===== src/rtl/m_drop_controller.sv =====
// Move sequencer for the 7x6 drop-piece game: column check, pile/board update, turn alternation.
// Optional drop animation (FALL state paced by i_tick) is enabled with `DROP_ANIM_EN.

// One column of the pile counter: compares against the requested column and bumps its count.
module m_pile_lane #(
    parameter int CW   = 3,
    parameter int LANE = 0,
    parameter int ROWS = 6
) (
    input  logic [CW-1:0] cnt,
    input  logic [2:0]    col,
    output logic          sel,
    output logic          full,
    output logic [CW-1:0] cnt_nxt
);
    assign sel     = (col == 3'(LANE));
    assign full    = (cnt == CW'(ROWS));
    assign cnt_nxt = (sel && !full) ? cnt + CW'(1) : cnt;
endmodule

// Combinational check/increment of the packed pile-count array for one requested column.
module m_pile_counter #(
    parameter int NUM_COLS = 7,
    parameter int COL_W    = 3,
    parameter int ROWS     = 6
) (
    input  logic [NUM_COLS*COL_W-1:0] pile_in,
    input  logic [2:0]                col,
    output logic                      legal,
    output logic [COL_W-1:0]          land_row,
    output logic [NUM_COLS*COL_W-1:0] pile_out
);
    logic [NUM_COLS-1:0]            sel;
    logic [NUM_COLS-1:0]            full;
    logic [NUM_COLS-1:0][COL_W-1:0] cnt;
    logic [NUM_COLS-1:0][COL_W-1:0] cnt_nxt;

    assign cnt      = pile_in;
    assign pile_out = cnt_nxt;

    genvar g;
    generate
        for (g = 0; g < NUM_COLS; g++) begin : g_lane
            m_pile_lane #(.CW(COL_W), .LANE(g), .ROWS(ROWS)) u_lane (
                .cnt     (cnt[g]),
                .col     (col),
                .sel     (sel[g]),
                .full    (full[g]),
                .cnt_nxt (cnt_nxt[g])
            );
        end
    endgenerate

    // A column outside 0..6 selects no lane, so it falls out as illegal.
    always_comb begin
        legal    = 1'b0;
        land_row = '0;
        for (int i = 0; i < NUM_COLS; i++) begin
            if (sel[i]) begin
                legal    = !full[i];
                land_row = cnt[i];
            end
        end
    end
endmodule

module m_drop_controller #(
    parameter logic FIRST_PLAYER   = 1'b0,
    parameter int   ANIM_ROW_TICKS = 4
) (
    input  logic        i_clk,
    input  logic        i_rst,
    input  logic        i_clear,
    input  logic        i_req_valid,
    output logic        o_req_ready,
    input  logic [2:0]  i_req_col,
    output logic        o_resp_valid,
    output logic        o_resp_ok,
    output logic [2:0]  o_resp_row,
    output logic        o_player,
    output logic [20:0] o_pile_count_array,
    output logic [41:0] o_board_p0,
    output logic [41:0] o_board_p1,
    output logic        o_full,
    input  logic        i_tick,
    output logic        o_anim_valid,
    output logic [2:0]  o_anim_col,
    output logic [2:0]  o_anim_row
);
    localparam int COL_SIZE              = 3;
    localparam int ROW_SIZE              = 3;
    localparam int PILE_COUNT_ARRAY_SIZE = 21;
    localparam int NUM_COLS              = 7;
    localparam int NUM_ROWS              = 6;
    localparam int NUM_CELLS             = 42;
    localparam logic [5:0] CELLS_FULL    = 6'd42;

    typedef enum logic [2:0] {
        S_IDLE   = 3'd0,
        S_CHECK  = 3'd1,
        S_FALL   = 3'd2,
        S_COMMIT = 3'd3,
        S_RESP   = 3'd4
    } state_t;

    state_t                           state, state_nxt;
    logic [COL_SIZE-1:0]              col_q;
    logic                             legal_q;
    logic [ROW_SIZE-1:0]              land_q;
    logic [PILE_COUNT_ARRAY_SIZE-1:0] pile_q;
    logic [NUM_CELLS-1:0]             board_p0_q;
    logic [NUM_CELLS-1:0]             board_p1_q;
    logic [5:0]                       move_cnt;
    logic                             player_q;

    logic                             pc_legal;
    logic [ROW_SIZE-1:0]              pc_land;
    logic [PILE_COUNT_ARRAY_SIZE-1:0] pc_pile;
    logic                             hs;
    logic [5:0]                       cell_idx;
    logic [NUM_CELLS-1:0]             cell_mask;

    m_pile_counter #(.NUM_COLS(NUM_COLS), .COL_W(COL_SIZE), .ROWS(NUM_ROWS)) u_pile_counter (
        .pile_in  (pile_q),
        .col      (col_q),
        .legal    (pc_legal),
        .land_row (pc_land),
        .pile_out (pc_pile)
    );

    assign o_full      = (move_cnt == CELLS_FULL);
    assign o_req_ready = (state == S_IDLE) && !o_full;
    assign hs          = i_req_valid && o_req_ready;

    // Only reached for legal moves, so col_q <= 6 and land_q <= 5 keep the index below 42.
    assign cell_idx  = ({3'b000, land_q} * 6'd7) + {3'b000, col_q};
    assign cell_mask = {{(NUM_CELLS-1){1'b0}}, 1'b1} << cell_idx;

`ifdef DROP_ANIM_EN
    localparam int TICK_W = (ANIM_ROW_TICKS > 1) ? $clog2(ANIM_ROW_TICKS) : 1;
    localparam logic [TICK_W-1:0] TICK_LAST = TICK_W'(ANIM_ROW_TICKS - 1);

    logic [TICK_W-1:0]   tick_cnt;
    logic [ROW_SIZE-1:0] anim_row_q;
    logic                row_tick;
    logic                fall_done;

    assign row_tick  = i_tick && (tick_cnt == TICK_LAST);
    assign fall_done = row_tick && (anim_row_q <= land_q);

    always_ff @(posedge i_clk) begin
        if (i_rst || i_clear) begin
            tick_cnt   <= '0;
            anim_row_q <= '0;
        end else if (state == S_CHECK) begin
            tick_cnt   <= '0;
            anim_row_q <= 3'd5;
        end else if (state == S_FALL && i_tick) begin
            if (row_tick) begin
                tick_cnt <= '0;
                if (anim_row_q > land_q)
                    anim_row_q <= anim_row_q - 3'd1;
            end else begin
                tick_cnt <= tick_cnt + TICK_W'(1);
            end
        end
    end

    assign o_anim_valid = (state == S_FALL);
    assign o_anim_col   = o_anim_valid ? col_q : 3'd0;
    assign o_anim_row   = o_anim_valid ? anim_row_q : 3'd0;
`else
    logic unused_anim;
    assign unused_anim  = i_tick ^ (ANIM_ROW_TICKS < 1);
    assign o_anim_valid = 1'b0;
    assign o_anim_col   = 3'd0;
    assign o_anim_row   = 3'd0;
`endif

    always_comb begin
        state_nxt = state;
        case (state)
            S_IDLE:   if (hs) state_nxt = S_CHECK;
            S_CHECK: begin
                if (!pc_legal)
                    state_nxt = S_RESP;
                else
`ifdef DROP_ANIM_EN
                    state_nxt = S_FALL;
`else
                    state_nxt = S_COMMIT;
`endif
            end
`ifdef DROP_ANIM_EN
            S_FALL:   if (fall_done) state_nxt = S_COMMIT;
`else
            S_FALL:   state_nxt = S_IDLE;
`endif
            S_COMMIT: state_nxt = S_RESP;
            S_RESP:   state_nxt = S_IDLE;
            default:  state_nxt = S_IDLE;
        endcase
    end

    // Clear shares the reset path so an in-flight move is dropped without a response.
    always_ff @(posedge i_clk) begin
        if (i_rst || i_clear) begin
            state      <= S_IDLE;
            col_q      <= '0;
            legal_q    <= 1'b0;
            land_q     <= '0;
            pile_q     <= '0;
            board_p0_q <= '0;
            board_p1_q <= '0;
            move_cnt   <= '0;
            player_q   <= FIRST_PLAYER;
        end else begin
            state <= state_nxt;
            if (hs)
                col_q <= i_req_col;
            if (state == S_CHECK) begin
                legal_q <= pc_legal;
                land_q  <= pc_legal ? pc_land : '0;
            end
            if (state == S_COMMIT) begin
                pile_q <= pc_pile;
                if (player_q)
                    board_p1_q <= board_p1_q | cell_mask;
                else
                    board_p0_q <= board_p0_q | cell_mask;
                move_cnt <= move_cnt + 6'd1;
                player_q <= ~player_q;
            end
        end
    end

    assign o_resp_valid       = (state == S_RESP);
    assign o_resp_ok          = o_resp_valid && legal_q;
    assign o_resp_row         = o_resp_valid ? land_q : 3'd0;
    assign o_player           = player_q;
    assign o_pile_count_array = pile_q;
    assign o_board_p0         = board_p0_q;
    assign o_board_p1         = board_p1_q;
endmodule


===== config.mk =====
export PLATFORM = asap7
export DESIGN_NAME = m_drop_controller
export DESIGN_NICKNAME = d
export VERILOG_FILES = /design/src/rtl/m_drop_controller.sv
export SDC_FILE = /design/constraint.sdc
export NUM_CORES = 1
export LEC_CHECK = 0
export BUFFER_PORTS_ARGS = -buffer_cell BUFx4_ASAP7_75t_R
export CORE_MARGIN = 3
export CORE_UTILIZATION = 35
export CORNER = TC
export DETAILED_ROUTE_END_ITERATION = 6
export GPL_ROUTABILITY_DRIVEN = 0
export GPL_TIMING_DRIVEN = 0
export HOLD_SLACK_MARGIN = 10.0
export PLACE_DENSITY = 0.58
export SLEW_MARGIN = 20
export SYNTH_ARGS = -nofsm -noshare
export SYNTH_HDL_FRONTEND = slang
export SYNTH_SLANG_ARGS = --single-unit

===== constraint.sdc =====
# times in ps, capacitances in fF
create_clock -name i_clk -period 630 [get_ports i_clk]
set_clock_uncertainty 10 [all_clocks]
set_input_delay 63 -clock i_clk [delete_from_list [all_inputs] [get_ports i_clk]]
set_output_delay 63 -clock i_clk [all_outputs]
set_load 1 [all_outputs]

==> reports/metrics.yaml, run 1 <==
outcome:
  status: "complete, no violations"
cells_and_area:
  n_fill_cell: 1176
  synthToLayoutAreaGrowth_pct: 27.4
  final_nets: 773
  post-route-cell-area_um2: 105
  diodes: 0
  post-route-util: 0.461
  layout-drive-gt1-share: 0.357
  final_cell_count_no_fill: 886
pwr:
  p_total_w: 0.000550
  p_per_area_mw_per_mm2: 5260
  power_leakage_nw: 111
  peakVddDrop_mv: 2.03
global_routing:
  grt_overflow: 0
  grt_pass1_wl_um: 3180
  grt_pass1_vias: 5480
  grt_max_degree: 17
  grt_usage: 0.0557
timing:
  setup_viol: 0
  slew_viol_final: 0
  rsz0062_at_grt: "no"
  timing.fmax_mhz: 1850
  period_needed_ps: 541
  hold_viol_final: 0
  tightest_slew_ps: 97.2
  finalCritPeriodShare: 0.859
  setup_tns_ps: 0
  relSlewSlack: 0.696
floorplan:
  start_util: 0.362
  design.die.area_um2: 454
  die_w_um: 21.3
  io_pins: 128
  fp-row-count: 55
  fp.dieH_um: 21.3
  core_area_um2: 227
clock_network:
  cts_sinks: 122
  clockBufferDepth: 2
  ctsHtreeMaxLevel: 4
  cts_resized: 0
  clkTransAtPathRegs_ps: 16
  cts_root_buffer: "BUFx4"
  clock_latency_ps: 86
  cts_tree: "built"
  numCtsBuffers: 17
worst_setup_path:
  path_buf_inv: 3
  path_class: "reg -> reg"
  crit_slowest_cell: "FAx1"
  crit_path_end: "o_board_p0[28]"
  rr_startpoint: "land_q[0]"
  slowest_delay_ps: 88
  worst_setup_path_end_kind: "flip-flop"
  worstPathArrival_ps: 596
  r2r_slack_ps: 89
  path_delay_family: "XOR/XNOR gates"
  path_depth: 12
  crit_path_cell_trace: "BUFx6f, INVx1, FAx1, XNOR2x1, XNOR2x2, FAx1, XOR2x2, OA21x2, BUFx2, NOR2x1, OR3x1, OAI22x1"
  startpoint: "land_q[0]"
  required_ps: 685
  crit_path_max_fanout: 10
  crit_top_cell: "FAx1"
  r2r_cells: 12
  worstReg2RegEnd: "o_board_p0[28]"
  cp-start-kind: "flip-flop"
place:
  place_area_um2: 97.7
  dpl.hpwl_um: 1740
  io_buffers: 119
  dp_cells: 851
detailed_routing:
  drt-vias-per-instance: 6.53
  vias: 5784
  dr.pass1.iters: 4
  antenna_left: 0
  drt-total-wl_um: 2130
  wire_per_inst_um: 2.40
  drt_iter0_markers: 142
  remaining_drc_errors: 0
min_path:
  min_path_type: "in -> reg"
logic_synthesis:
  ys_seq_area_frac: 0.433
  synthesis.instances: 616
  yosys_warnings: 1
  syn_avg_cell_area_um2: 0.133
  yosys_register_bits: 122
  yosys.cell_types.count: 37
  synth_area_um2: 82.1
flow_run:
  drv.max_cap_violation_count: 0
routing by layer:
metal | routed length [um] | share of wire | global-route usage | vias up
M7 | 0 | 0 | 0 | -
M6 | 0 | 0 | 0 | 0
M5 | 66 | 0.031 | 0.0151 | 0
M4 | 247 | 0.12 | 0.0339 | 66
M3 | 997 | 0.47 | 0.108 | 295
M2 | 814 | 0.38 | 0.115 | 3087
M1 | - | - | - | 2336
layout make-up:
cell class,count,area (um^2),area share
Clock buffer,22,5.00,0.0478
Tap cell,110,3.21,0.0307
Tie cell,7,0.306,0.00293
Multi-Input combinational cell,328,37.0,0.354
Inverter,122,5.35,0.0511
Timing Repair Buffer,122,12.4,0.118
Clock inverter,10,1.68,0.0160
Sequential cell,122,35.6,0.340
Buffer,43,4.11,0.0393
worst reg2reg max path, delay by kind of cell (launching register included):
| kind | cells | stage delay (ps) |
|---|---|---|
| XOR/XNOR | 3 | 127 |
| adder cells (fa/ha/maj) | 2 | 109 |
| AND/OR/NAND/NOR | 2 | 95 |
| buffers and inverters | 3 | 80 |
| flip-flops | 1 | 58 |
| AO/OA/AOI/OAI | 2 | 46 |
cell usage after synthesis:
library cell  number  area (um^2)
NAND3x1            1        0.160
AO21x1            18         1.57
AND3x1            29         2.54
BUFx3              1       0.0875
OAI22x1           82         12.0
AND2x2            22         1.92
MAJx2              1        0.131
AND5x1             1        0.117
OAI21x1            5        0.583
NAND2x1           17         1.49
OA211x2            8        0.933
NOR3x1             1        0.160
INVx2              1       0.0583
OR3x1             48         4.20
AND3x2             1        0.102
FAx1               2        0.408
TIELOx1            1       0.0437
INVx1            121         5.29
XNOR2x1            1        0.175
XNOR2x2           14         2.25
AOI211x1           3        0.525
BUFx6f             8         1.17
NOR2x1            13         1.14
OR4x1             11         1.12
AOI21x1            7        0.816
OR5x1              1        0.117
DFFHQNx1         122         35.6
XOR2x2             4        0.642
BUFx2             32         2.33
OA33x2             1        0.146
BUFx12f            2        0.525
OR2x2             19         1.66
AND4x1             5        0.510
OA22x2             2        0.292
OA21x2             7        0.714
AO221x1            3        0.437
AOI221x1           1        0.204
power by group:
part | internal, W | total [W] | switching [W]
clock | 0.000178 | 0.000288 | 0.000110
combinational | 0.0000113 | 0.0000308 | 0.0000194
sequential | 0.000231 | 0.000232 | 0.000000655
total | 0.000420 | 0.000550 | 0.000130
registers in the layout (all words and copies together) (netlist names):
register and flops:
o_player 1, land_q 3, o_board_p1 42, legal_q 1, col_q 3, o_board_p0 42, move_cnt 6, o_pile_count_array 21
state 3
logic make-up (layout without fill, tap and decap cells):
group	after synthesis	in the layout	share of synthesized area
and+or+nand+nor	169	169	0.186
buffers and inverters	165	319	0.115
AOI/OAI and AO/OA	137	137	0.221
DFF	122	122	0.433
xor gates and xnor gates	19	19	0.0373
adders and majority gates	3	3	0.00657
other	1	7	0.000533
stage by stage:
| stage | setup slack [ps] | hold slack (ps) |
|---|---|---|
| 6_report | 89.0 | 22.8 |
| 3_5_place_dp | 88.9 | 42.2 |
| 5_1_grt | 71.6 | 20.1 |
| 4_1_cts | 87.9 | 20.5 |
| 3_3_place_gp | 95.2 | 42.0 |
| 2_1_floorplan | 129 | 40.6 |
worst min path at each step:
| stage | start | endpoint | slack [ps] | cells after the start |
|---|---|---|---|---|
| floorplan | o_board_p0[11] | o_board_p0[11] | 41 | 1 |
| global placement | o_board_p1[15] | o_board_p1[15] | 42 | 1 |
| detailed placement | o_board_p1[22] | o_board_p1[22] | 42 | 1 |
| CTS | i_clear | state[1] | 20 | 3 |
| global route | i_req_valid | col_q[0] | 20 | 3 |
| finish | i_clear | state[1] | 23 | 3 |
placed cells by master, fill, tap and decap left out, types with 7 or more instances in the layout:
cell type  synthesis  final
OA21x2             7      7
INVx1            121    121
OA211x2            8      8
AOI21x1            7      7
AND3x1            29     29
DFFHQNx1         122    122
OR4x1             11     11
BUFx6f             8      8
OR2x2             19     19
XNOR2x2           14     14
BUFx10             0     17
NAND2x1           17     17
TIELOx1            1      7
BUFx2             32     35
OAI22x1           82     82
AND2x2            22     22
BUFx4              0    120
OR3x1             48     48
AO21x1            18     18
NOR2x1            13     13
what timing repair did:
item | CTS | global route
hold buffers | 3 | 0
endpoints found under the setup margin | 0 | 0
hold endpoints to repair | 3 | 0
setup buffers | 0 | 0
(Power assumes the default switching activity.)
==> run 2: changes to the inputs <==
--- a/config.mk
+++ b/config.mk
@@ -15,6 +15,9 @@
 export HOLD_SLACK_MARGIN = 10.0
 export PLACE_DENSITY = 0.58
+export SETUP_SLACK_MARGIN = 40.0
 export SLEW_MARGIN = 20
 export SYNTH_ARGS = -nofsm -noshare
 export SYNTH_HDL_FRONTEND = slang
+export SYNTH_HIERARCHICAL = 1
+export SYNTH_MINIMUM_KEEP_SIZE = 0
 export SYNTH_SLANG_ARGS = --single-unit
--- a/constraint.sdc
+++ b/constraint.sdc
@@ -4,3 +4,3 @@
 set_input_delay 63 -clock i_clk [delete_from_list [all_inputs] [get_ports i_clk]]
 set_output_delay 63 -clock i_clk [all_outputs]
-set_load 1 [all_outputs]
+set_load 0.5 [all_outputs]
==> reports/metrics.yaml, run 2 <==
outcome:
  status: "complete, no violations"
timing:
  timing.fmax_mhz: 1760
  relSlewSlack: 0.286
  rsz0062_at_grt: "no"
  finalCritPeriodShare: 0.900
  setup_viol: 0
  period_needed_ps: 567
  setup_tns_ps: 0
  setup_slack_ps: 62.9
  slew_viol_final: 0
  hold_viol_final: 0
  tightest_slew_ps: 228
clock_network:
  ctsHtreeMaxLevel: 4
  clock_latency_ps: 87
  cts_sinks: 122
  clockBufferDepth: 2
  cts_resized: 0
  clkTransAtPathRegs_ps: 16
  cts_tree: "built"
  numCtsBuffers: 17
  cts_root_buffer: "BUFx4"
cells_and_area:
  final_common_cell: "INVx1"
  layout-drive-gt1-share: 0.419
  mostFrequentLayoutCells: "INVx1 (149), DFFHQNx1 (122), BUFx4 (120)"
  final_nets: 832
  diodes: 0
  synthToLayoutAreaGrowth_pct: 26.8
place:
  io_buffers: 119
  dpl.hpwl_um: 1750
  pre_cts_ws_ps: 48.5
logic_synthesis:
  yosys.area_share.adder: 0.00621
  yosys.cell_types.count: 43
  synthesis.instances: 674
  synthArstFlopShare: 0
  synth_area_leaders: "DFFHQNx1 (41%), INVx1 (7.5%), AO22x2 (6.4%), AO22x1 (3.9%), OA211x2 (3.4%)"
  syn_avg_cell_area_um2: 0.129
  yosys_register_bits: 122
  yosys.area_share.simple: 0.182
  post-synth-top-count-cell: "INVx1"
  synth_top_cells_by_count: "INVx1 (149), DFFHQNx1 (122), AO22x2 (38)"
  synth_area_leader_cell: "DFFHQNx1"
  synth-main-ff-cell: "DFFHQNx1"
  synth_area_um2: 86.9
  yosys_warnings: 40
  synthXorXnorAreaFrac: 0.0535
  synth_compound_area_frac: 0.233
  synth_comb_area_leader: "compound AO/OA/AOI/OAI gates"
  synth_top_area_share: 0.409
  ys_seq_area_frac: 0.409
detailed_routing:
  drt-total-wl_um: 2260
  drt_iter0_markers: 110
  vias: 6263
  dr.pass1.iters: 4
  remaining_drc_errors: 0
  drt-vias-per-instance: 6.60
  antenna_left: 0
  wire_per_inst_um: 2.38
min_path:
  worst_hold_path.endpoint: "col_q[2]"
  hp-start: "i_req_valid"
  min_path_cells: 3
  min_path_type: "in -> reg"
worst_setup_path:
  worstPathArrival_ps: 629
  r2r_cells: 11
  worst_setup_path_end_kind: "flip-flop"
  path_class: "reg -> reg"
  cp-start-kind: "flip-flop"
  worstReg2RegEnd: "o_board_p0[19]"
  crit_path_max_fanout: 10
  r2r_slack_ps: 63
  required_ps: 692
  rr_startpoint: "land_q[0]"
floorplan:
  die_w_um: 21.8
  fp.dieH_um: 21.8
  design.die.area_um2: 473
  fp-row-count: 57
  io_pins: 128
  start_util: 0.359
  core_area_um2: 242
global_routing:
  grt_pass1_wl_um: 3370
  grt_pass1_vias: 5646
  grt_usage: 0.0571
  grt_max_degree: 23
  grt_overflow: 0
pwr:
  p_per_area_mw_per_mm2: 5080
  peakVddDrop_mv: 2.10
  power_leakage_nw: 121
flow_run:
  drv.max_cap_violation_count: 0
[run 2: cell count changes in the layout (fill, tap and decap cells not counted), moves of 8 or more]
cell | before | now
AND5x1 | 1 | 9
AO21x1 | 18 | 29
AO22x1 | 0 | 26
AO22x2 | 0 | 38
INVx1 | 121 | 149
OA211x2 | 8 | 25
OAI22x1 | 82 | 14
OR3x1 | 48 | 13
[run 2: report_power, final]
group          switching [W]  total (W)  internal, W
clock network       0.000124   0.000298     0.000174
logic              0.0000184  0.0000312    0.0000128
registers        0.000000605   0.000231     0.000231
total               0.000143   0.000560     0.000417
[run 2: worst max path at each step]
stage	cells after the start	end	from
3_3_place_gp	10	o_board_p0[10]	land_q[0]
6_report	11	o_board_p0[19]	land_q[0]
5_1_grt	11	o_board_p0[19]	land_q[0]
3_5_place_dp	10	o_board_p0[10]	land_q[0]
4_1_cts	10	o_board_p0[10]	land_q[0]
2_1_floorplan	10	o_board_p0[10]	land_q[0]
[run 2: worst max-delay path, cell delays in order (launching register included)]
cell and delay, ps:
DFFHQNx1 75, BUFx6f 34, INVx1 25, FAx1 89, XNOR2x2 56, XOR2x2 33
FAx1 24, XNOR2x2 43, XOR2x2 39, BUFx2 33, AND3x1 53, AO22x1 35
[run 2: repair_timing]
action                     CTS  global route
hold buffers                 3             0
setup buffers                0             1
hold endpoints to repair     3             0
setup endpoints to repair    0             2
[run 2: cells by family after synthesis]
kind of cell / count (synthesis)
buffers and inverters: 193
other: 1
flip-flops: 122
adder cells (fa/ha/maj): 3
AND/OR/NAND/NOR: 164
XOR/XNOR: 28
AO/OA/AOI/OAI: 163
[run 2: per-stage QoR]
step                instance area [um^2]  hold slack, ps  total power, W  instances   util
finish                               110            20.4        0.000560        949  0.456
global route                         110            18.3        0.000573        949  0.456
CTS                                  110            20.8        0.000564        948  0.455
detailed placement                   103            42.8        0.000270        913  0.424
global placement                     103            42.5        0.000270        913  0.424
floorplan                           87.2            40.6        0.000264        680      -
[run 2: cell type report]
class	instances	area [um^2]
clock buffer	20	4.68
sequential	122	35.6
inverter	155	6.87
fill	1254	132
timing repair buffer	123	12.5
multi-input combinational	358	41.2
buffer	38	3.18
tap	114	3.32
tie	7	0.306
clock inverter	12	2.61
[run 2: routing by layer]
metal | GRT usage | up-vias | wire length, um
M1 | - | 2520 | -
M2 | 0.123 | 3351 | 908
M3 | 0.106 | 297 | 1000
M4 | 0.0297 | 95 | 226
M5 | 0.0222 | 0 | 125
M6 | 0 | 0 | 0
M7 | 0 | - | 0
